File: config.mk
export PLATFORM = ihp-sg13g2
export DESIGN_NAME = parking_gate_controller
export DESIGN_NICKNAME = d
export VERILOG_FILES = /design/src/rtl/parking_gate_controller.sv
export SDC_FILE = /design/constraint.sdc
export NUM_CORES = 1
export LEC_CHECK = 0
export BUFFER_PORTS_ARGS = -buffer_cell sg13g2_buf_2
export CAP_MARGIN = 30
export CORE_MARGIN = 20
export CORE_UTILIZATION = 46
export DETAILED_ROUTE_END_ITERATION = 8
export PLACE_DENSITY = 0.71
export SLEW_MARGIN = 10
export SYNTH_ARGS = -nofsm -noshare
export SYNTH_HDL_FRONTEND = slang
export SYNTH_SLANG_ARGS = --single-unit
File: constraint.sdc
create_clock -name clk -period 2.5 [get_ports clk]
set_input_delay 0.5 -clock clk [delete_from_list [all_inputs] [get_ports clk]]
set_output_delay 0.5 -clock clk [all_outputs]
set_load 0.05 [all_outputs]
File: src/rtl/parking_gate_controller.sv
// ---------------------------------------------------------------------------
// parking_gate_controller
//
// Sequences the single shared entry/exit barrier of the car park. Exit
// requests win over entry requests. An entering car gets the lowest-numbered
// slot that is neither occupied nor reserved, and that slot stays reserved
// until its occupancy sensor sees the car. A barrier left open for
// OPEN_CYCLES cycles without gate_clear times out. If that happens during an
// entry, the entering car's reservation is dropped.
//
// Ports:
//   clk           system clock, rising edge
//   rst           asynchronous active-high reset
//   cars          slot occupancy sensors, bit i = slot i+1
//   entry_req     level request from the entry button
//   exit_req      level request from the exit reader
//   exit_slot     slot being vacated (1..NUM_SLOTS valid)
//   gate_clear    pulse from the barrier beam once a car has passed
//   entry_grant   one-cycle pulse when a slot is allocated
//   exit_ack      one-cycle pulse when an exit request is accepted
//   assigned_slot last allocated slot number, 0 when none
//   gate_open     barrier open command
//   full          every slot is occupied or reserved (combinational)
//   reserved      reservation mask, bit i = slot i+1
// ---------------------------------------------------------------------------
module parking_gate_controller #(
   parameter int NUM_SLOTS   = 15,
   parameter int SLOT_W      = 4,
   parameter int OPEN_CYCLES = 8,
   parameter int CNT_W       = 4
) (
   input  logic                 clk,
   input  logic                 rst,
   input  logic [NUM_SLOTS-1:0] cars,
   input  logic                 entry_req,
   input  logic                 exit_req,
   input  logic [SLOT_W-1:0]    exit_slot,
   input  logic                 gate_clear,
   output logic                 entry_grant,
   output logic                 exit_ack,
   output logic [SLOT_W-1:0]    assigned_slot,
   output logic                 gate_open,
   output logic                 full,
   output logic [NUM_SLOTS-1:0] reserved
);

   typedef enum logic [1:0] {
      IDLE       = 2'd0,
      ENTRY_OPEN = 2'd1,
      EXIT_OPEN  = 2'd2
   } state_t;

   state_t               state_q, state_d;
   logic [NUM_SLOTS-1:0] reserved_q, reserved_d;
   logic [SLOT_W-1:0]    assigned_slot_q, assigned_slot_d;
   logic                 entry_grant_q, entry_grant_d;
   logic                 exit_ack_q, exit_ack_d;
   logic                 gate_open_q, gate_open_d;
   logic [CNT_W-1:0]     cnt_q, cnt_d;

   logic [NUM_SLOTS-1:0] avail;
   logic [SLOT_W-1:0]    free_idx;
   logic                 exit_valid;
   logic                 timeout;

   // One-hot mask for a 1-based slot number. Slot 0 and out-of-range
   // numbers give an empty mask.
   function automatic logic [NUM_SLOTS-1:0] slot_mask(input logic [SLOT_W-1:0] slot);
      logic [NUM_SLOTS-1:0] m;
      m = '0;
      for (int i = 0; i < NUM_SLOTS; i++) begin
         m[i] = (slot == SLOT_W'(i + 1));
      end
      return m;
   endfunction

   // Free-slot search. The loop runs downward, so the lowest free slot
   // is the last one written and wins. Slot 1 has the highest priority.
   always_comb begin
      avail    = ~(cars | reserved_q);
      free_idx = '0;
      for (int i = NUM_SLOTS - 1; i >= 0; i--) begin
         if (avail[i]) begin
            free_idx = SLOT_W'(i + 1);
         end
      end
      exit_valid = exit_req && (exit_slot != '0) && (exit_slot <= SLOT_W'(NUM_SLOTS));
      timeout    = (cnt_q == CNT_W'(OPEN_CYCLES - 1));
   end

   // Next-state logic. A sensed car always clears its reservation first.
   // Sets and clears from the FSM are then merged on top of that.
   // gate_open follows the state with one cycle of lag, so the barrier
   // moves one cycle after the grant or ack.
   always_comb begin
      state_d         = state_q;
      reserved_d      = reserved_q & ~cars;
      assigned_slot_d = assigned_slot_q;
      entry_grant_d   = 1'b0;
      exit_ack_d      = 1'b0;
      cnt_d           = cnt_q + 1'b1;
      gate_open_d     = (state_q != IDLE);

      unique case (state_q)
         IDLE: begin
            cnt_d = '0;
            if (exit_valid) begin
               exit_ack_d = 1'b1;
               reserved_d = reserved_d & ~slot_mask(exit_slot);
               state_d    = EXIT_OPEN;
            end else if (entry_req && !full) begin
               entry_grant_d   = 1'b1;
               assigned_slot_d = free_idx;
               reserved_d      = reserved_d | slot_mask(free_idx);
               state_d         = ENTRY_OPEN;
            end
         end
         ENTRY_OPEN: begin
            // A clear in the same cycle as a timeout counts as a pass,
            // so the reservation is kept.
            if (gate_clear) begin
               state_d = IDLE;
            end else if (timeout) begin
               reserved_d      = reserved_d & ~slot_mask(assigned_slot_q);
               assigned_slot_d = '0;
               state_d         = IDLE;
            end
         end
         EXIT_OPEN: begin
            if (gate_clear || timeout) begin
               state_d = IDLE;
            end
         end
         default: begin
            state_d = IDLE;
         end
      endcase
   end

   // State and registered outputs.
   always_ff @(posedge clk or posedge rst) begin
      if (rst) begin
         state_q         <= IDLE;
         reserved_q      <= '0;
         assigned_slot_q <= '0;
         entry_grant_q   <= 1'b0;
         exit_ack_q      <= 1'b0;
         gate_open_q     <= 1'b0;
         cnt_q           <= '0;
      end else begin
         state_q         <= state_d;
         reserved_q      <= reserved_d;
         assigned_slot_q <= assigned_slot_d;
         entry_grant_q   <= entry_grant_d;
         exit_ack_q      <= exit_ack_d;
         gate_open_q     <= gate_open_d;
         cnt_q           <= cnt_d;
      end
   end

   assign full          = (avail == '0);
   assign entry_grant   = entry_grant_q;
   assign exit_ack      = exit_ack_q;
   assign assigned_slot = assigned_slot_q;
   assign gate_open     = gate_open_q;
   assign reserved      = reserved_q;

endmodule

==> After elaboration in Yosys (flattened, before gate mapping) <==
Index checks and enable logic that the tools add are counted.
Widths: inputs -> output; s select.
{ "totals": {"reg_bits": 28, "word_cells": 120} }
{ "classes": {"add_sub_neg": 1, "n_eq_ne": 55, "n_mux": 37, "bitwise_logic": 9, "reduce_logical": 11} }
{ "ops": {"columns": ["cell", "n"], "rows": [
  ["$eq 4x4->1 const B", 24],
  ["$mux 4", 20],
  ["$mux 15", 4],
  ["$not 15->15", 4],
  ["$eq 4x3->1 const B", 13],
  ["$and 15x15->15", 3],
  ["$or 15x15->15", 2],
  ["$pmux 15 s2", 1],
  ["$eq 4x2->1 const B", 6],
  ["$logic_not 15->1", 1],
  ["$eq 4x1->1 const B", 3],
  ["$mux 2", 5],
  ["$ne 2x2->1 const B", 5],
  ["$pmux 4 s2", 1],
  ["$ne 3x3->1 const B", 2],
  ["$pmux 2 s3", 1],
  ["$mux 1", 5],
  ["$reduce_and 5->1", 1],
  ["$add 4x1->4 const B", 1],
  ["$reduce_bool 2->1", 2],
  ["$reduce_bool 4->1", 1],
  ["$reduce_and 3->1", 1],
  ["$eq 2x1->1 const B", 1],
  ["$eq 2x2->1 const B", 1],
  ["4 further kinds", 5]
]} }

==> Logic depth before layout (Yosys ltp) <==
Gate-level depths: netlist of the first run.
{ "depth": {"depth_word": 22, "mapped_depth": 9, "mapped_depth_nobuf": 7} }

==> Least setup slack after synthesis of the first run <==
OpenSTA, ideal clock, no wires.
{ "synth_path": {"path_type": "input-to-output", "start": "in cars[3]", "end": "out full", "arrival_ns": 1.235, "setup_slack_ns": 0.765, "path_stages": 3, "n_path_buf": 0, "path_cell_list": "or2_1 > nand4_1 > nor4_2"} }
{ "synth_between": {"elab_chain_len": 3} }
{ "synth_lines": {"columns": ["item", "line_no", "source"], "rows": [
  ["from (decl)", "34", "input logic [NUM_SLOTS-1:0] cars,"],
  ["$or 15x15->15", "80", "avail = ~(cars | reserved_q);"],
  ["$not 15->15", "80", null],
  ["$logic_not 15->1", "161", "assign full = (avail == '0);"],
  ["to (decl)", "43", "output logic full,"]
]} }
Every way passes these cells.

==> Worst setup path in the final report of the first run <==
Same ends and word-level chain as after synthesis.

==> metrics.md, run 1 <==
| Metric | Value |
|---|---|
| Sequential area share after synthesis | `36.0%` |
| Worst slew pin tran | `0.410 ns` |
| Final number of hold-violating endpoints | `0` |
| GRT Util Overall | `7.12%` |
| Most Frequent Cell on Critical Path | `buf_2` |
| CTS tree | `done` |
| Reg2Reg Launch Point | `reserved[4]` |
| CTS Sinks | `28` |
| Layout cell share with drive strength beyond 1 | `19.8%` |
| CP startpoint | `cars[3]` |
| Buf+Inv Stages, Crit Path | `2` |
| Cell count after synthesis | `282` |
| Synth Register Bits | `28` |
| Most frequent cells in the layout | `buf_2 (46), nor2_1 (30), dfrbpq_1 (28), a21oi_1 (25), o21ai_1 (25)` |
| Max FO, Critical Path | `4` |
| Critical path required time | `2.00 ns` |
| Nets | `364` |
| Count of buffers from port buffering | `46` |
| Core ar. | `7890 µm²` |
| Static leakage | `0.235 µW` |
| Hold slack | `0.307 ns` |
| Detailed Place HPWL | `7530 µm` |
| Cell Area, Synth | `3810 µm²` |
| Total iterations of the first detailed-routing run | `4` |
| Logic pwr share | `32.1%` |
| Seq. cell area | `1370 µm²` |
| Post-CTS setup buffers | `0` |
| Top-area cell type share of the netlist area | `36.0%` |
| Filler cell count | `492` |
| Period utilisation layout | `72.3%` |
| Drt drc | `0` |
| Critical Path Start Type | `input pin` |
| WP data arrival | `1.31 ns` |
| Initial antenna violation count | `0` |
| Slew margin rel. | `83.7%` |
| Die height | `131 µm` |
| IO Pins | `47` |
| Distinct cell type count of the synthesized netlist | `32` |
| Clk Latency, worst-skew pair | `0.20 ns` |
| Root Buffer | `buf_4` |
| DRT iter0 DRCs | `158` |
| Antenna diode count | `0` |
| Clock share of power | `11.7%` |
| Avg Cell Area, Syn | `13.5 µm²` |
| Critical path's largest stage delay | `0.23 ns` |
| Final Wtd Congestion | `0.535` |
| Clk slew on worst S/H paths | `0.05 ns` |
| Via-to-Cell Ratio | `6.60` |
| Status | `finished, final reports clean` |
| First-pass GRT wire length | `13700 µm` |
| Gr ovfl total | `0` |
| Synth area leaders | `dfrbpq_1 (36%), a21oi_1 (5.9%), o21ai_1 (5.9%)` |
| Total number of vias | `2232` |
| Crit-path cells | `buf_2 > or2_1 > nand4_1 > nor4_2 > buf_2` |
| Layout overhead on the synthesized area | `12.4%` |
| Count of warnings emitted by yosys | `1` |
| Endpoints failing setup | `0` |
| P_sw | `454 µW` |
| Crit path max-delay family | `simple AND/OR/NAND/NOR gates` |
| Post-route minimum period | `1.81 ns` |
| Crit Path Class | `in -> out` |
| VDD IR max | `6.09 mV` |
| Slew Limit Fails | `0` |
| Share of total power in sequential cells | `56.3%` |
| DRT antenna net count | `0` |
| Internal | `926 µW` |
| Most common cell after layout, fill and taps aside | `buf_2` |
| CTS Buf Count | `5` |
| Multi-input logic area | `2260 µm²` |
| Vias in the first global route | `2203` |
| Row count | `23` |
| N_taps | `0` |
| Wire per inst | `26.9 µm` |
| Hold path start | `cnt_q[0]` |
| Final Skew | `0.00328 ns` |
| Unrepaired setup endpoints after global routing | `false` |
| Max-fanout violation count | `0` |
| Cell Pwr Density | `322 nW/µm²` |
| Fin Setup TNS | `0 ns` |
| # Max-Cap Violations | `0` |
| Drt total wl | `9080 µm` |
| Dominant cell type by area after synthesis | `dfrbpq_1` |
| Largest net degree at the start of global routing | `9` |
| H-tree Lvls | `2` |
| CP max stage cell | `nand4_1` |
| Sw Ratio | `32.9%` |
| Syn_nets | `306` |
| Die width | `131 µm` |
| Die ar. | `17200 µm²` |
| Post-CTS Hold Buffers | `0` |
| Starting Density | `48.3%` |
| Highest Clock Rate | `553 MHz` |
| Hold crit path type | `reg -> reg` |
| Clock Path Buffers | `2` |
| Setup crit end kind | `output port` |
| Post-layout util | `54.3%` |
| CTS resizes | `0` |
-- routing by layer --
| layer | routed length [µm] | global-route usage [%] |
|---|---|---|
| Metal5 | 0 | 0 |
| Metal4 | 538 | 0.191 |
| Metal3 | 3980 | 11.3 |
| Metal2 | 4570 | 17.8 |
-- cells in the mapped netlist (all sizes together) --
cell,count
a21o,7
a21oi,25
a221oi,6
a22oi,4
and2,7
and3,4
and4,3
buf,6
dfrbpq,28
inv,15
nand2,21
nand2b,16
nand3,15
nand3b,2
nand4,8
nor2,36
nor2b,11
nor3,12
nor4,8
o21ai,25
or2,17
or3,1
or4,3
xnor2,1
xor2,1
-- registers in the layout (all words and copies together) (netlist names) --
register,flops
gate_open,1
cnt_q,4
assigned_slot,4
exit_ack,1
state_q,2
reserved,15
entry_grant,1
-- worst paths after layout --
check / end / slack (ns) / cells after the start
worst min register to register: cnt_q[0] / 0.31 / 1
max in group asynchronous: reserved[11] / 1.45 / 4
worst max register to register: reserved[3] / 1.09 / 6
worst max-delay path: full / 0.69 / 5
worst min-delay path: cnt_q[0] / 0.31 / 1
min in group asynchronous: cnt_q[0] / 0.57 / 2
-- metrics by stage --
stage | power [µW] | instances | setup slack, ns | instance area (µm²)
CTS | 1380 | 338 | 0.695 | 4290
detailed placement | 1220 | 333 | 0.695 | 4210
floorplan | 1080 | 282 | 0.765 | 3810
global placement | 1220 | 333 | 0.717 | 4210
global route | 1440 | 338 | 0.642 | 4290
finish | 1380 | 338 | 0.692 | 4290
-- cells by family after synthesis --
group / Yosys count / share of synthesized area, %
and+or+nand+nor: 164 / 40.9
buffers and inverters: 21 / 4.66
xor gates and xnor gates: 2 / 0.762
DFF: 28 / 36.0
AOI/OAI and AO/OA: 67 / 17.7
-- layout make-up --
| type | count | share of cell area (%) |
|---|---|---|
| sequential | 28 | 32.0 |
| clock buffer | 5 | 1.69 |
| timing repair buffer | 57 | 11.6 |
| inverter | 15 | 1.91 |
| multi-input combinational | 233 | 52.8 |
-- power by group through the flow --
stage | Sequential [µW] | Combinational [µW] | Clock [µW]
CTS | 776 | 441 | 166
floorplan | 866 | 214 | 0
detailed placement | 786 | 439 | 0
global placement | 783 | 435 | 0
finish | 777 | 443 | 161
global route | 784 | 475 | 182
No activity file was read; power rests on OpenSTA's default activity.
==> run 2: changes to the inputs <==
==> constraint.sdc (replaced) <==
create_clock -name clk -period 1.75 [get_ports clk]
set_input_delay 0.35 -clock clk [delete_from_list [all_inputs] [get_ports clk]]
set_output_delay 0.35 -clock clk [all_outputs]
set_load 0.05 [all_outputs]
==> run 2 against run 1 <==
Compared with the run above: combinational power up 42%; utilization up 0.21 points; sequential share of layout area down 0.12 points; critical path type is now reg -> out; critical endpoint unchanged.
==> metrics.md, run 2 (synthesized netlist as in run 1, its figures left out) <==
| Metric | Value |
|---|---|
| Worst slack, placed | `0.243 ns (-0.452 ns)` |
| Static leakage | `0.235 µW (+0.12%)` |
| Root Buffer | `buf_4` |
| Critical Path Start Type | `flop` |
| Slew Limit Fails | `0 (unchanged)` |
| Starting Density | `48.3% (unchanged)` |
| Routed wl Metal3 | `4050 µm (+1.9%)` |
| CP max stage cell | `dfrbpq_1` |
| Final number of hold-violating endpoints | `0 (unchanged)` |
| Crit path max-delay family | `simple AND/OR/NAND/NOR gates` |
| Logic pwr share | `31.8% (-0.3 points)` |
| Seq. cell area | `1370 µm² (unchanged)` |
| Post-CTS Hold Buffers | `0 (unchanged)` |
| Die height | `131 µm (unchanged)` |
| # Max-Cap Violations | `0 (unchanged)` |
| CTS Buf Count | `5 (unchanged)` |
| Gr ovfl total | `0 (unchanged)` |
| Slew margin rel. | `85.2% (+1.5 points)` |
| Post-DP Area | `4230 µm² (+0.39%)` |
| Clk slew on worst S/H paths | `0.05 ns (about the same)` |
| Hold slack | `0.284 ns (-0.0235 ns)` |
| Crit Path Class | `reg -> out` |
| Count of buffers from port buffering | `46 (unchanged)` |
| Post-CTS setup buffers | `0 (unchanged)` |
| Filler cell count | `487 (-1.0%)` |
| Status | `finished, final reports clean` |
| Most common cell after layout, fill and taps aside | `buf_2` |
| GRT Util Overall | `7.10% (-0.018 points)` |
| WP data arrival | `1.19 ns (-0.12 ns)` |
| Metal4 Routed Length | `594 µm (+10%)` |
| Largest net degree at the start of global routing | `9 (unchanged)` |
| Sw Ratio | `33.0% (+0.10 points)` |
| Core ar. | `7890 µm² (unchanged)` |
| Max-fanout violation count | `0 (unchanged)` |
| Critical path required time | `1.40 ns (-0.60 ns)` |
| Cell Pwr Density | `460 nW/µm² (+43%)` |
| Post-route minimum period | `1.54 ns` |
| Max FFs per register | `15 (unchanged)` |
| IO Pins | `47 (unchanged)` |
| Endpoints failing setup | `0 (unchanged)` |
| Die ar. | `17200 µm² (unchanged)` |
| Final Skew | `0.00371 ns (+0.000425 ns)` |
| Final Wtd Congestion | `0.517 (-3.4%)` |
| CTS tree | `done` |
| R2R setup slack | `0.36 ns (-0.73 ns)` |
| Antenna diode count | `0 (unchanged)` |
| Worst setup margin | `0.209 ns (-0.483 ns)` |
| Wire per inst | `26.5 µm (-1.4%)` |
| Worst slew pin tran | `0.371 ns (-0.0388 ns)` |
| Vias in the first global route | `2201 (-0.091%)` |
| Highest Clock Rate | `649 MHz` |
| Clk Latency, worst-skew pair | `0.19 ns (about the same)` |
| Most frequent cells in the layout | `buf_2 (47), nor2_1 (30), dfrbpq_1 (28), a21oi_1 (25), o21ai_1 (25)` |
| First-pass GRT wire length | `13900 µm (+1.2%)` |
| Via-to-Cell Ratio | `6.60 (about the same)` |
| Final Cell Area | `4300 µm² (+0.38%)` |
| Multi-input logic area | `2260 µm² (unchanged)` |
| Final Total Pwr | `1980 µW (+43%)` |
| Drt total wl | `9010 µm (-0.78%)` |
| DRT iter0 DRCs | `125 (-21%)` |
| Nets | `366 (+0.55%)` |
| Hold crit path type | `in -> reg` |
| Period utilisation layout | `88.1%` |
| Layout overhead on the synthesized area | `12.9%` |
| H-tree Lvls | `2 (unchanged)` |
| Setup crit end kind | `output port` |
| CTS Sinks | `28 (unchanged)` |
| Clock share of power | `12.0% (+0.3 points)` |
| Initial antenna violation count | `0 (unchanged)` |
| N_taps | `0 (unchanged)` |
| DRT antenna net count | `0 (unchanged)` |
| Total number of vias | `2244 (+0.54%)` |
| Die width | `131 µm (unchanged)` |
| Buf+Inv Stages, Crit Path | `1 (-1)` |
| Fin Setup TNS | `0 ns (unchanged)` |
| Total iterations of the first detailed-routing run | `4 (unchanged)` |
| P_sw | `653 µW (+44%)` |
| CTS resizes | `0 (unchanged)` |
| Clock Path Buffers | `2 (unchanged)` |
| Internal | `1320 µW (+43%)` |
| Share of total power in sequential cells | `56.2% (about the same)` |
| Drt drc | `0 (unchanged)` |
| Metal2 WL | `4360 µm (-4.5%)` |
| Unrepaired setup endpoints after global routing | `false` |
| VDD IR max | `3.89 mV (-36%)` |
| Crit-path cells | `or2_1 > nand4_1 > nor4_2 > buf_2` |
| Critical path's largest stage delay | `0.23 ns (about the same)` |
| Layout cell share with drive strength beyond 1 | `20.0% (+0.18 points)` |
| Max FO, Critical Path | `4 (unchanged)` |
| Row count | `23 (unchanged)` |
| Detailed Place HPWL | `7430 µm (-1.3%)` |
-- run 2: cell count changes in the layout (fill, tap and decap cells not counted) --
cell	before	now
buf_1	11	12
buf_2	46	47
-- run 2: per-layer routing --
metal	vias up	track usage, %	part of all wire (%)
Metal5	-	0	0
Metal4	0	0.218	6.6
Metal3	92	11.2	45
Metal2	1010	17.8	48
Metal1	1142	-	-
-- run 2: final timing paths --
check / from / to / depth (start not counted)
worst max-delay path: reserved[4] / full / 4
worst min-delay path: cars[1] / reserved[1] / 2
worst max register to register: state_q[1] / reserved[0] / 5
worst min register to register: cnt_q[0] / cnt_q[0] / 1
max in group asynchronous: rst / reserved[11] / 4
min in group asynchronous: rst / reserved[2] / 2
-- run 2: through the flow --
| step | utilization (%) | std cells |
|---|---|---|
| after floorplan | - | 282 |
| after global placement | 53.6 | 335 |
| after detailed placement | 53.6 | 335 |
| after CTS | 54.5 | 340 |
| after global routing | 54.5 | 340 |
| final | 54.5 | 340 |
-- run 2: layout make-up --
cell class                      count  share of cell area [%]
Inverter                           15                    1.90
Timing Repair Buffer               59                    11.9
Clock buffer                        5                    1.69
Sequential cell                    28                    31.9
Multi-Input combinational cell    233                    52.6
-- run 2: power groups by stage --
stage / Sequential [µW] / Clock [µW] / Combinational [µW]
6_report: 1110 / 238 / 628
5_1_grt: 1120 / 266 / 684
4_1_cts: 1110 / 246 / 629
3_5_place_dp: 1120 / 0 / 626
3_3_place_gp: 1120 / 0 / 624
2_1_floorplan: 1240 / 0 / 306
==> run 3: changes to the inputs <==
--- a/config.mk
+++ b/config.mk
@@ -10,7 +10,7 @@
 export CORE_MARGIN = 20
 export CORE_UTILIZATION = 46
 export DETAILED_ROUTE_END_ITERATION = 8
-export PLACE_DENSITY = 0.71
+export PLACE_DENSITY = 0.79
 export SLEW_MARGIN = 10
 export SYNTH_ARGS = -nofsm -noshare
 export SYNTH_HDL_FRONTEND = slang
==> run 3 against run 2 <==
Compared with the run above: clock-buffer cell count unchanged; cell area decreased by 0.38%; combinational power increased by 0.6%; hold slack improved by 0.00052 ns; clock skew increased by 0.0025 ns; via count increased by 1.3%; critical path depth unchanged; total power about the same; clock power about the same; cell count decreased by 0.59%; register-to-register slack about the same; critical endpoint unchanged; highest routed layer is now Metal5.
==> metrics.md, run 3 (synthesized netlist as in run 1, its figures left out) <==
| Metric | Value |
|---|---|
| Filler cell count | `464 (-4.7%)` |
| Slew Limit Fails | `0 (unchanged)` |
| Initial antenna violation count | `0 (unchanged)` |
| Final number of hold-violating endpoints | `0 (unchanged)` |
| H-tree Lvls | `2 (unchanged)` |
| Row count | `23 (unchanged)` |
| CP startpoint | `reserved[4]` |
| CP max stage cell | `dfrbpq_1` |
| Die height | `131 µm (unchanged)` |
| Cell Pwr Density | `461 nW/µm² (+0.35%)` |
| Total number of vias | `2273 (+1.3%)` |
| Layout overhead on the synthesized area | `12.4%` |
| Critical path's largest stage delay | `0.23 ns (about the same)` |
| Setup crit end kind | `output port` |
| Final Skew | `0.00626 ns (+0.00255 ns)` |
| Vias in the first global route | `2217 (+0.73%)` |
| Max FO, Critical Path | `4 (unchanged)` |
| Hold crit path type | `in -> reg` |
| DRT iter0 DRCs | `151 (+21%)` |
| Drt drc | `0 (unchanged)` |
| Hold path start | `cars[1]` |
| Die ar. | `17200 µm² (unchanged)` |
| Fin Setup TNS | `0 ns (unchanged)` |
| Clk Latency, worst-skew pair | `0.20 ns (about the same)` |
| # Max-Cap Violations | `0 (unchanged)` |
| Routed wl Metal3 | `4240 µm (+4.6%)` |
| Die width | `131 µm (unchanged)` |
| Post-CTS setup buffers | `0 (unchanged)` |
| Buf+Inv Stages, Crit Path | `1 (unchanged)` |
| CTS tree | `done` |
| Highest Clock Rate | `651 MHz (+0.39%)` |
| Starting Density | `48.3% (unchanged)` |
| GRT Util Overall | `7.29% (+0.19 points)` |
| Clock Path Buffers | `2 (unchanged)` |
| Reg2Reg Launch Point | `state_q[1]` |
| CTS Buf Count | `5 (unchanged)` |
| Root Buffer | `buf_4` |
| Most common cell after layout, fill and taps aside | `buf_2` |
| Slew margin rel. | `85.6% (+0.43 points)` |
| CTS Sinks | `28 (unchanged)` |
| Largest net degree at the start of global routing | `9 (unchanged)` |
| Total iterations of the first detailed-routing run | `4 (unchanged)` |
| Crit-path cells | `or2_1 > nand4_1 > nor4_2 > buf_2` |
| First-pass GRT wire length | `14100 µm (+1.7%)` |
| Core ar. | `7890 µm² (unchanged)` |
| Via-to-Cell Ratio | `6.72 (+1.9%)` |
| CTS resizes | `0 (unchanged)` |
| Max-fanout violation count | `0 (unchanged)` |
| Clk slew on worst S/H paths | `0.05 ns (about the same)` |
| Unrepaired setup endpoints after global routing | `false` |
| Period utilisation layout | `87.7% (-0.35 points)` |
| DRT antenna net count | `0 (unchanged)` |
| Crit Path Class | `reg -> out` |
| Gr ovfl total | `0 (unchanged)` |
| Nets | `364 (-0.55%)` |
| Metal4 Routed Length | `612 µm (+3.0%)` |
| Count of buffers from port buffering | `46 (unchanged)` |
| N_taps | `0 (unchanged)` |
| Crit path max-delay family | `simple AND/OR/NAND/NOR gates` |
| Static leakage | `0.241 µW (+2.2%)` |
| WP data arrival | `1.19 ns (about the same)` |
| Post-CTS Hold Buffers | `0 (unchanged)` |
| Critical Path Start Type | `flop` |
| IO Pins | `47 (unchanged)` |
| Wire per inst | `27.0 µm (+1.9%)` |
| VDD IR max | `6.42 mV (+65%)` |
| Detailed Place HPWL | `7550 µm (+1.6%)` |
| Antenna diode count | `0 (unchanged)` |
| Layout cell share with drive strength beyond 1 | `19.8% (-0.18 points)` |
| Max FFs per register | `15 (unchanged)` |
| Post-DP Area | `4210 µm² (-0.39%)` |
| Endpoints failing setup | `0 (unchanged)` |
| Status | `finished, final reports clean` |
| Metal2 WL | `4250 µm (-2.5%)` |
| Critical path required time | `1.40 ns (about the same)` |
| Worst slew pin tran | `0.360 ns (-0.0109 ns)` |
| Most frequent cells in the layout | `buf_2 (46), nor2_1 (30), dfrbpq_1 (28), a21oi_1 (25), o21ai_1 (25)` |
| Final Cell Area | `4290 µm² (-0.38%)` |
| Post-route minimum period | `1.54 ns (-0.00606 ns)` |
| Drt total wl | `9130 µm (+1.3%)` |
| Final Wtd Congestion | `0.528 (+2.2%)` |
[run 3: worst paths after layout]
| path | end | slack, ns | depth (start not counted) |
|---|---|---|---|
| worst min-delay path | reserved[1] | 0.28 | 2 |
| worst max-delay path | full | 0.21 | 4 |
| min in group asynchronous | reserved[6] | 0.50 | 2 |
| worst min register to register | cnt_q[0] | 0.30 | 1 |
| worst max register to register | reserved[0] | 0.37 | 5 |
| max in group asynchronous | reserved[5] | 0.93 | 3 |
[run 3: worst reg2reg max path: stages (launching register included)]
cell and delay (ns):
dfrbpq_1 0.24, nor2_1 0.26, inv_1 0.26, nor2_1 0.24, and3_1 0.21, nor4_2 0.05
[run 3: cell type report]
cell class              count  area (µm²)  area share [%]
flip-flops and latches     28        1370            32.0
inverters                  15        81.6            1.91
repair buffers             57         497            11.6
clock buffers               5        72.6            1.69
multi-input cells         233        2260            52.8
[run 3: through the flow]
stage | setup WS, ns | std cells | hold WS (ns) | power (µW) | utilization (%)
3_5_place_dp | 0.229 | 333 | 0.292 | 1750 | 53.4
3_3_place_gp | 0.262 | 333 | 0.289 | 1740 | 53.4
6_report | 0.215 | 338 | 0.284 | 1980 | 54.3
2_1_floorplan | 0.193 | 282 | 0.270 | 1540 | -
5_1_grt | 0.103 | 338 | 0.272 | 2060 | 54.3
4_1_cts | 0.217 | 338 | 0.276 | 1980 | 54.3
[run 3: power breakdown]
part	switching, µW	internal [µW]	total [µW]
Combinational	443	189	632
Sequential	81.0	1030	1110
Clock	129	106	235
[run 3: metal layers]
metal / global-route usage (%) / share of wire [%]
Metal4: 0.163 / 6.7
Metal5: 0 / 0.31
Metal3: 11.9 / 46
Metal2: 17.8 / 47
